$ cat src/rtl/alu_vec_seq.sv
`default_nettype none
`timescale 1ns/1ps
// ============================================================================
// Module   : alu_vec_seq
// Purpose  : Vector element sequencer that drives an external combinational
//            32-bit ALU and returns one registered result per element.
// Revision : 1.0 - initial release
// ============================================================================
module alu_vec_seq #(
    parameter int MAX_VL = 16,
    parameter int VL_W   = 5
) (
    input  logic            clk,
    input  logic            rst_n,
    // command channel
    input  logic            cmd_valid,
    output logic            cmd_ready,
    input  logic [3:0]      cmd_ctl,
    input  logic [VL_W-1:0] cmd_vl,
    input  logic            cmd_bcast,
    input  logic [31:0]     cmd_bval,
    // element operand stream
    input  logic            in_valid,
    output logic            in_ready,
    input  logic [31:0]     in_a,
    input  logic [31:0]     in_b,
    // external ALU
    output logic [3:0]      alu_ctl,
    output logic [31:0]     alu_a,
    output logic [31:0]     alu_b,
    input  logic [31:0]     alu_out,
    input  logic            alu_zero,
    // result stream
    output logic            res_valid,
    input  logic            res_ready,
    output logic [31:0]     res_data,
    output logic            res_last,
    // status
    output logic            busy,
    output logic            done,
    output logic            all_zero
);

    localparam logic [VL_W-1:0] c_MAX_VL = VL_W'(MAX_VL);
    localparam logic [VL_W-1:0] c_ONE    = VL_W'(1);

    typedef enum logic [1:0] {
        S_IDLE  = 2'd0,
        S_RUN   = 2'd1,
        S_DRAIN = 2'd2,
        S_FIN   = 2'd3
    } state_t;

    state_t          r_state;
    state_t          w_next;

    logic [3:0]      r_ctl;
    logic [VL_W-1:0] r_vl;
    logic            r_bcast;
    logic [31:0]     r_bval;
    logic [VL_W-1:0] r_cnt;

    logic            r_res_valid;
    logic [31:0]     r_res_data;
    logic            r_res_last;
    logic            r_all_zero;

    logic [VL_W-1:0] w_vl_eff;
    logic            w_in_ready;
    logic            w_cmd_fire;
    logic            w_in_fire;
    logic            w_last_elem;
    logic            w_res_take;

    assign w_vl_eff    = (cmd_vl > c_MAX_VL) ? c_MAX_VL : cmd_vl;
    // A single output register still sustains one element per cycle because
    // a result being consumed this cycle frees the slot for the next one.
    assign w_in_ready  = (r_state == S_RUN) & (~r_res_valid | res_ready);
    assign w_cmd_fire  = cmd_valid & (r_state == S_IDLE);
    assign w_in_fire   = in_valid & w_in_ready;
    assign w_last_elem = (r_cnt == (r_vl - c_ONE));
    assign w_res_take  = r_res_valid & res_ready;

    assign cmd_ready = (r_state == S_IDLE);
    assign in_ready  = w_in_ready;
    assign busy      = (r_state != S_IDLE);
    assign done      = (r_state == S_FIN);

    assign alu_ctl = r_ctl;
    assign alu_a   = in_a;
    assign alu_b   = r_bcast ? r_bval : in_b;

    assign res_valid = r_res_valid;
    assign res_data  = r_res_data;
    assign res_last  = r_res_last;
    assign all_zero  = r_all_zero;

    always_ff @(posedge clk or negedge rst_n) begin
        if (!rst_n) begin
            r_state <= S_IDLE;
        end else begin
            r_state <= w_next;
        end
    end

    always_comb begin
        w_next = r_state;
        case (r_state)
            S_IDLE: begin
                if (w_cmd_fire) begin
                    w_next = (w_vl_eff != '0) ? S_RUN : S_FIN;
                end
            end
            S_RUN: begin
                if (w_in_fire && w_last_elem) begin
                    w_next = S_DRAIN;
                end
            end
            S_DRAIN: begin
                if (w_res_take && r_res_last) begin
                    w_next = S_FIN;
                end
            end
            S_FIN: begin
                w_next = S_IDLE;
            end
            default: begin
                w_next = S_IDLE;
            end
        endcase
    end

    always_ff @(posedge clk or negedge rst_n) begin
        if (!rst_n) begin
            r_ctl       <= '0;
            r_vl        <= '0;
            r_bcast     <= 1'b0;
            r_bval      <= '0;
            r_cnt       <= '0;
            r_res_valid <= 1'b0;
            r_res_data  <= '0;
            r_res_last  <= 1'b0;
            r_all_zero  <= 1'b0;
        end else begin
            case (r_state)
                S_IDLE: begin
                    if (w_cmd_fire) begin
                        r_ctl      <= cmd_ctl;
                        r_vl       <= w_vl_eff;
                        r_bcast    <= cmd_bcast;
                        r_bval     <= cmd_bval;
                        r_cnt      <= '0;
                        r_all_zero <= 1'b1;
                    end
                end
                S_RUN: begin
                    if (w_in_fire) begin
                        r_res_data  <= alu_out;
                        r_res_valid <= 1'b1;
                        r_res_last  <= w_last_elem;
                        r_all_zero  <= r_all_zero & alu_zero;
                        r_cnt       <= r_cnt + c_ONE;
                    end else if (res_ready) begin
                        r_res_valid <= 1'b0;
                    end
                end
                S_DRAIN: begin
                    // Only the final result can be pending here.
                    if (w_res_take && r_res_last) begin
                        r_res_valid <= 1'b0;
                        r_res_last  <= 1'b0;
                    end
                end
                default: begin
                end
            endcase
        end
    end

endmodule
`default_nettype wire
$ cat config.mk
export PLATFORM = ihp-sg13g2
export DESIGN_NAME = alu_vec_seq
export DESIGN_NICKNAME = d
export VERILOG_FILES = /design/src/rtl/alu_vec_seq.sv
export SDC_FILE = /design/constraint.sdc
export NUM_CORES = 1
export LEC_CHECK = 0
export BUFFER_PORTS_ARGS = -buffer_cell sg13g2_buf_1
export CAP_MARGIN = 30
export CORE_UTILIZATION = 35
export DETAILED_ROUTE_END_ITERATION = 16
export PLACE_DENSITY_LB_ADDON = 0.15
export SLEW_MARGIN = 30
export SYNTH_ARGS = -nofsm -noshare
export SYNTH_HDL_FRONTEND = slang
export SYNTH_SLANG_ARGS = --single-unit
$ cat constraint.sdc
create_clock -name clk -period 2.35 [get_ports clk]
set_clock_uncertainty 0.05 [all_clocks]
set_input_delay 0 -clock clk [delete_from_list [all_inputs] [get_ports clk]]
set_output_delay 0 -clock clk [all_outputs]
set_load 0.01 [all_outputs]
Word level (Yosys, flattened, before mapping) --
Index checks and enable logic that the tools add are counted.
Cells by class: add/sub/neg operators 2, multiply operators 0, div/mod/pow operators 0, magnitude comparators 1, equality and inequality tests 9, shifts and indexed selects 0, mux-type cells 19, bitwise gates (word level) 7, reductions and logical operators 13
Operators by type and width (count):
- 2-to-1 mux 32 bit | 1
- 2-to-1 mux 5 bit | 3
- AND reduction 3 bit | 4
- one-hot mux 5 bit (2 select lines) | 1
- 2-to-1 mux 2 bit | 4
- one-hot mux 2 bit (4 select lines) | 1
- 2-to-1 mux 1 bit | 6
- one-hot mux 1 bit (2 select lines) | 3
- nonzero test 2 bit | 3
- adder 5 x 1 -> 5 bit (second input constant) | 1
- bitwise AND 1 bit | 5
- equality test 5 bit | 1
- greater-than comparator 5 bit (second input constant) | 1
- nonzero test 5 bit | 1
- subtractor 5 x 1 -> 5 bit (second input constant) | 1
- equality test 2 bit (second input constant) | 2
- inequality test 2 x 1 -> 1 bit (second input constant) | 2
- inequality test 2 bit (second input constant) | 2
- AND reduction 2 bit | 2
- inequality test 3 bit (second input constant) | 1
- equality test 2 x 1 -> 1 bit (second input constant) | 1
- logical AND 1 bit | 2
- logical NOT 2 bit | 1
- inverter 1 bit | 1
- bitwise OR 1 bit | 1
Storage, ports and cells: register bits after elaboration 84, latch bits 0, RAM bits 0, ROM bits 0, input port bits 144, output and inout bits 107, memories kept 0

Logic depth before layout (Yosys ltp) --
Gate-level depths: netlist (run 1).
word-level depth 7, mapped depth 6, gate-level depth less buffers 5

Least setup slack after synthesis (run 1) --
Ideal clock, no wire load.
path kind register -> register, start point reg r_state[0], end point reg r_bcast, library setup time 123 ps, arrival time 933 ps, setup slack 1243 ps, cell stages (with the launch flop) 7, cells stage by stage dfrbpq_1 > or2_1 > inv_1 > and2_1 > buf_2 > buf_2 > mux2_1
On the way: word-level cells in the longest chain between the ends 3
Ends and longest elaborated chain:
- start, declared | line 54 | state_t r_state;
- start signal, assigned | line 102 | r_state <= w_next;
- logical NOT 2 bit (*)
- named net cmd_ready | line 17 | output logic cmd_ready,
- bitwise AND 1 bit | line 79 | assign w_cmd_fire = cmd_valid & (r_state == S_IDLE);
- AND reduction 2 bit (no line) (*)
- end signal, assigned | line 150 | r_bcast <= cmd_bcast;
- end, declared | line 59 | logic r_bcast;
The timed path passes the listed nets; every way through them passes the cells marked *. A chain may end at the register's enable or synchronous reset.

Worst setup path in the final report (run 1) --
start point reg r_state[1], end point reg r_all_zero, in the netlist all_zero
On the way: word-level cells in the longest chain between the ends 5
Ends and longest elaborated chain:
- equality test 2 x 1 -> 1 bit | line 78, 145
- bitwise AND 1 bit | line 78 | assign w_in_ready = (r_state == S_RUN) & (~r_res_valid | res_ready);
- bitwise AND 1 bit | line 80 | assign w_in_fire = in_valid & w_in_ready;
- inequality test 2 bit (no line)
- AND reduction 3 bit (no line)
- end signal, assigned | line 161 | r_all_zero <= r_all_zero & alu_zero;
- end, declared | line 66 | logic r_all_zero;
Several ways; a longest one is shown, not always the timed one.

==> flow_summary.ini, run 1 <==
[timing]
hold_slack_ns = 0.170
worstMarginPinSlew_ns = 0.245
setup-tns-final_ns = 0
grt_setup_unrepaired = no
final_min_period_over_clock_period_pct = 73.3
setup_ws_ns = 0.628
timing.final.crit_period_ns = 1.72
achievable-frequency_ghz = 0.581
slew_headroom_pct = 90.2
report.final.slew_viol_count = 0
number_of_endpoints_failing_setup_at_the_final_stage = 0
final-hold-violation-count = 0
fanout_violations = 1

[setup_path]
setup.worst_path.start_class = flip-flop
worstPathMaxFanout = 7
cp.required_ns = 2.47
worst_r2r_path_depth = 7
critical_path_class = reg2reg
timing.rr.start = r_state[1]$_DFFE_PN0P_
cp-end-kind = flip-flop
crit-reg2reg-capture = all_zero$_DFFE_PN0P_
rrSetupSlack_ns = 0.63
cp_data_arrival_time_ns = 1.84
worstSetupStartpoint = r_state[1]$_DFFE_PN0P_

[detailed_routing]
metal3_length_um = 7720
route.detailed.drc = 0
wl_metal2_um = 9640
topRoutingLayerUsed = Metal4
metal4RoutedLength_um = 132
route.final.wire_length_um = 17500
detailedRoute.firstIterationViolations = 108
routed-via-count = 3270
vias_per_cell = 5.20
firstDrtPassIters = 4
detail-route-antenna-nets = 0
wire_per_inst_um = 27.8

[floorplan]
design.portCount = 251
dieHeight_um = 177
std_cell_rows = 37
tap_cells = 0
dieArea_um2 = 31300
initial_utilization_pct = 35.6
dieWidth_um = 177
floorplan.core_area_um2 = 19800

[synth]
syn_area_um2 = 7060
ys_seq_area_share_pct = 58.3
ys_seq_elements = 84
synthesis.yosys.warnings = 1
synthDistinctLibCells = 27
synth.avg_cell_area_um2 = 22.8
synth.net_count = 454
synth_cells = 310

[clock_network]
cts_max_level = 4
tritoncts = done
clk_latency_ns = 0.29
numClockSinks = 84
cts_buffers = 17
clkSlewWorstSetupHoldPaths_ns = 0.03
clock_root_buffer = buf_8
maximum_buffer_depth_of_the_clock_tree = 2

[placed_design]
io_buffers = 186
hpwl_um = 12000
numPlacedInstances = 481
routabilityCongestion = 0.543
detailedPlace.worstSlack_ns = 0.881

[finish]
diodes = 0
nFillCells = 1027
layout-drive-gt1-share_pct = 3.02
fin_cells = 629
final_nets = 763
fin_util_pct = 55.7
area_growth_from_synthesis_to_layout_pct = 56.2

[job]
maxCapViolations = 0

[grt]
number_of_antenna_violations_at_the_first_check_in_global_routing = 0
combined_global_route_utilization_of_all_metal_layers_pct = 7.12
grt_pass1_vias = 3544
grt_first_pass_wirelength_um = 24700
grt_start_max_net_pins = 17
globalRouteOverflowTotal = 0

[power]
irDropWorstVdd_v = 0.00961
power.leakage_nw = 651
power_density_nw_per_um2 = 577

[min_path]
whs_endpoint = alu_b[2]
hold_depth = 3
min-delay-start = in_b[2]
hold_path_class = in2out

[run_status]
violated_checks = fanout limit
status = finished with violations
[repair_timing]
item / in CTS / in global routing
setup buffers: 0 / 0
hold buffers: 103 / 16
resized for setup: 0 / 0
hold endpoints to repair: 120 / 16
[kinds of logic after synthesis]
group           after synthesis  share of synthesized area [%]
xor+xnor                      6                           1.23
buf+inv                      53                           5.73
simple gates                 47                           5.99
mux                         102                           26.2
flops                        84                           58.3
compound gates               18                           2.54
[Yosys cell counts (all sizes together)]
cell | number | area share (%)
a21oi | 2 | 0.26
nand2b | 7 | 0.98
nand3b | 1 | 0.18
buf | 47 | 5.3
or2 | 1 | 0.13
a221oi | 2 | 0.41
mux2 | 102 | 26
nand3 | 4 | 0.51
and2 | 4 | 0.51
a21o | 1 | 0.18
xnor2 | 3 | 0.62
nand4 | 1 | 0.15
nor3 | 4 | 0.62
o21ai | 12 | 1.5
or3 | 2 | 0.36
nand2 | 11 | 1.1
a22oi | 1 | 0.15
dfrbpq | 84 | 58
nor2 | 7 | 0.72
xor2 | 3 | 0.62
nor4 | 2 | 0.31
inv | 6 | 0.46
nor2b | 3 | 0.39
[worst max-delay path, stage by stage, from the launching register on]
cell           delay (ns)
dfrbpq_1             0.22
nand2b_2             0.14
nor2_1               0.10
nand2_1              0.14
o21ai_1              0.13
dlygate4sd3_1        0.40
nand2_1              0.05
dlygate4sd3_1        0.38
[stage by stage]
step / power, mW / cell area [um2]
after floorplan: 4.15 / 7060
after global placement: 4.71 / 8270
after detailed placement: 4.73 / 8270
after CTS: 6.39 / 10800
after global routing: 6.66 / 11000
final: 6.36 / 11000
[final cells by class]
cell class                      instances  area [um2]  area share [%]
Clock buffer                           17         749            6.80
Clock inverter                         12        65.3           0.592
Multi-Input combinational cell        173        2540            23.0
Inverter                                6        32.7           0.296
Timing Repair Buffer                  337        3530            32.0
Sequential cell                        84        4120            37.3
[cell usage in the layout (no fill, tap or decap)]
| master | Yosys | layout |
|---|---|---|
| buf_1 | 38 | 218 |
| dlygate4sd3_1 | 0 | 119 |
| mux2_1 | 102 | 102 |
| dfrbpq_1 | 84 | 84 |
| inv_1 | 6 | 18 |
| buf_16 | 0 | 16 |
| o21ai_1 | 12 | 12 |
| nand2_1 | 11 | 11 |
| nor2_1 | 7 | 7 |
| nand2b_1 | 6 | 6 |
| and2_1 | 4 | 4 |
| nand3_1 | 4 | 4 |
| nor2b_1 | 3 | 3 |
| xnor2_1 | 3 | 3 |
| xor2_1 | 3 | 3 |
| nor3_1 | 3 | 3 |
| a221oi_1 | 2 | 2 |
| nor4_1 | 2 | 2 |
| or3_1 | 2 | 2 |
| a21oi_1 | 2 | 2 |
| nand2b_2 | 1 | 1 |
| or2_1 | 1 | 1 |
| nor3_2 | 1 | 1 |
| nand4_1 | 1 | 1 |
| nand3b_1 | 1 | 1 |
| a21o_1 | 1 | 1 |
| a22oi_1 | 1 | 1 |
| buf_8 | 1 | 1 |
[layer usage]
layer	global-route usage [%]	up-vias
Metal3	10.8	22
Metal4	0.462	0
Metal1	-	1750
Metal2	18.0	1498
Metal5	0	-
[sequential cells by signal (all words and copies together) (netlist names)]
name and cells:
all_zero 1, alu_ctl 4, r_bcast 1, r_bval 32
r_cnt 5, r_state 2, r_vl 5, res_data 32
res_last 1, res_valid 1
[worst max-delay path by stage]
stage,to
6_report,all_zero$_DFFE_PN0P_
5_1_grt,all_zero$_DFFE_PN0P_
4_1_cts,all_zero$_DFFE_PN0P_
3_5_place_dp,r_bval[10]$_DFFE_PN0P_
3_3_place_gp,res_data[8]$_DFFE_PN0P_
2_1_floorplan,r_bcast$_DFFE_PN0P_
[power by group]
part	switching, mW	total, mW	internal (mW)
combinational	0.721	1.74	1.01
clock	0.460	1.49	1.03
sequential	0.261	3.13	2.87
No activity file was read; power rests on OpenSTA's default activity.
==> run 2, diff against run 1 <==
--- a/config.mk
+++ b/config.mk
@@ -5,6 +5,7 @@
 export SDC_FILE = /design/constraint.sdc
 export NUM_CORES = 1
 export LEC_CHECK = 0
+export ABC_AREA = 1
 export BUFFER_PORTS_ARGS = -buffer_cell sg13g2_buf_1
 export CAP_MARGIN = 30
 export CORE_UTILIZATION = 35
==> constraint.sdc (replaced) <==
create_clock -name clk -period 1.4 [get_ports clk]
set_clock_uncertainty 0.05 [all_clocks]
set_input_delay 0 -clock clk [delete_from_list [all_inputs] [get_ports clk]]
set_output_delay 0 -clock clk [all_outputs]
set_load 0.01 [all_outputs]
==> flow_summary.ini, run 2 <==
[clock_network]
cts_max_level = 4
clock_root_buffer = buf_8
tritoncts = done
cts_buffers = 17
clkSlewWorstSetupHoldPaths_ns = 0.03
maximum_buffer_depth_of_the_clock_tree = 2
clk_latency_ns = 0.29
numClockSinks = 84

[grt]
globalRouteOverflowTotal = 0
grt_pass1_vias = 3633
grt_first_pass_wirelength_um = 26300
number_of_antenna_violations_at_the_first_check_in_global_routing = 0
combined_global_route_utilization_of_all_metal_layers_pct = 7.45
grt_start_max_net_pins = 17

[detailed_routing]
vias_per_cell = 5.03
route.detailed.drc = 0
metal4RoutedLength_um = 136
wl_metal2_um = 10500
topRoutingLayerUsed = Metal4
wire_per_inst_um = 28.1
route.final.wire_length_um = 18500
routed-via-count = 3303
detail-route-antenna-nets = 0
detailedRoute.firstIterationViolations = 101
metal3_length_um = 7870
firstDrtPassIters = 4

[setup_path]
worst-path-buf-inv = 3
timing.rr.start = r_state[0]$_DFFE_PN0P_
critPathTopFamily = buffers and inverters
crit-reg2reg-capture = all_zero$_DFFE_PN0P_
cell_type_with_the_highest_occurrence_count_on_the_critical_path = nand2_1
rrSetupSlack_ns = 0.08
setup.worst_path.start_class = flip-flop
worstPathCellList = nor2_2, nand2_2, buf_8, nand2_1, inv_1, o21ai_1, nand2_1, dlygate4sd3_1
cp_data_arrival_time_ns = 1.43
critical_path_class = reg2reg
timing.critical_path.slowest_cell_delay_ns = 0.38
cp-end-kind = flip-flop
worstPathMaxFanout = 8
critPathSlowestCell = dlygate4sd3_1
cp.required_ns = 1.52
worst_r2r_path_depth = 8

[floorplan]
dieWidth_um = 178
std_cell_rows = 37
dieHeight_um = 178
floorplan.core_area_um2 = 19900
dieArea_um2 = 31700
tap_cells = 0
design.portCount = 251
initial_utilization_pct = 36.0

[power]
power_mw = 11.2
power.leakage_nw = 652
power_density_nw_per_um2 = 998
irDropWorstVdd_v = 0.00947

[timing]
final-hold-violation-count = 0
final_min_period_over_clock_period_pct = 94.1
report.final.slew_viol_count = 0
number_of_endpoints_failing_setup_at_the_final_stage = 0
hold_slack_ns = 0.0102
grt_setup_unrepaired = yes
achievable-frequency_ghz = 0.759
worstMarginPinSlew_ns = 0.227
slew_headroom_pct = 90.9
timing.final.crit_period_ns = 1.32
setup_ws_ns = 0.0832
setup-tns-final_ns = 0
fanout_violations = 1

[placed_design]
routabilityCongestion = 0.522
hpwl_um = 12600
io_buffers = 186
detailedPlace.worstSlack_ns = 0.140

[finish]
area_growth_from_synthesis_to_layout_pct = 56.1
diodes = 0
final_nets = 791
fin_util_pct = 56.2
mostFrequentLayoutCells = buf_1, dlygate4sd3_1, mux2_1
layout-drive-gt1-share_pct = 6.39
final_common_cell = buf_1

[synth]
ys_seq_area_share_pct = 57.4
yosys.cell_count.top_type = mux2_1
synthTopCellsByArea = dfrbpq_1, mux2_1, buf_1, nand2_1, nor2_1
synth.net_count = 477
syn_area_um2 = 7170
synth.top_cells.by_count = mux2_1, dfrbpq_1, buf_1, nand2_1, inv_1
synth.avg_cell_area_um2 = 21.5
ys_seq_elements = 84
synth_cells = 333
synthesis.yosys.warnings = 1
synthDistinctLibCells = 25
portion_of_synthesized_cell_area_occupied_by_the_leading_cell_type_pct = 57.4
synth_top_cell_by_area = dfrbpq_1
prevailing_post_synth_register_cell = dfrbpq_1

[min_path]
hold_path_class = in2reg
min-delay-start = cmd_valid
whs_endpoint = r_state[1]$_DFFE_PN0P_
hold_depth = 5

[run_status]
status = finished with violations
violated_checks = fanout limit

[job]
maxCapViolations = 0
## run 2: changes by cell type in the layout (fill, tap and decap cells not counted), sizes merged, moves of 3 or more
cell / previous run / this run
and2: 4 / 0
buf: 235 / 240
dlygate4sd3: 119 / 116
nand2: 11 / 33
nand2b: 7 / 3
inv: 18 / 30
nor2: 7 / 15
a21oi: 2 / 6
o21ai: 12 / 9
## run 2: timing repair
| action | 4_1_cts | 5_1_grt |
|---|---|---|
| setup buffers | 0 | 3 |
| endpoints found under the setup margin | 0 | 2 |
| hold buffers | 108 | 8 |
| gates resized for setup | 0 | 3 |
| hold endpoints to repair | 111 | 8 |
## run 2: worst max-delay path by stage
stage,startpoint,to,slack [ns],cells after the start
after floorplan,r_state[0]$_DFFE_PN0P_,res_data[11]$_DFFE_PN0P_,0.42,6
after global placement,r_state[0]$_DFFE_PN0P_,res_data[30]$_DFFE_PN0P_,0.25,6
after detailed placement,r_state[0]$_DFFE_PN0P_,alu_ctl[2]$_DFFE_PN0P_,0.14,7
after CTS,r_state[0]$_DFFE_PN0P_,all_zero$_DFFE_PN0P_,0.05,8
after global routing,r_state[1]$_DFFE_PN0P_,all_zero$_DFFE_PN0P_,-0.03,9
final,r_state[0]$_DFFE_PN0P_,all_zero$_DFFE_PN0P_,0.08,8
## run 2: cells by family after synthesis
family	Yosys count	synth area share, %
muxes	101	25.5
DFF	84	57.4
and+or+nand+nor	68	7.81
buffers and inverters	62	6.70
AOI/OAI and AO/OA	15	1.97
xor gates and xnor gates	3	0.607
## run 2: area by class of cell
type	count	area, um2
clock inverters	12	65.3
fillers	1031	8740
flip-flops and latches	84	4120
inverters	18	99.8
repair buffers	339	3590
clock buffers	17	749
multi-input cells	187	2580
## run 2: routing by layer
| layer | global-route usage (%) | vias to the layer above |
|---|---|---|
| Metal5 | 0 | - |
| Metal4 | 0.0571 | 0 |
| Metal3 | 11.7 | 15 |
| Metal2 | 18.8 | 1487 |
| Metal1 | - | 1801 |
## run 2: report_power, final
part           switching, mW  internal, mW
logic                   1.45          1.90
clock network          0.783          1.73
registers              0.441          4.88
## run 2: tightest hold or removal path: stages
cell     delay, ns
buf_1         0.07
o21ai_1       0.10
a21oi_1       0.05
nand3_1       0.05
nand2_1       0.04
## run 2: per-stage QoR
stage	cells	area (um2)
final	657	11200
after global routing	657	11200
after detailed placement	509	8450
after global placement	508	8450
after CTS	646	11000
after floorplan	333	7170
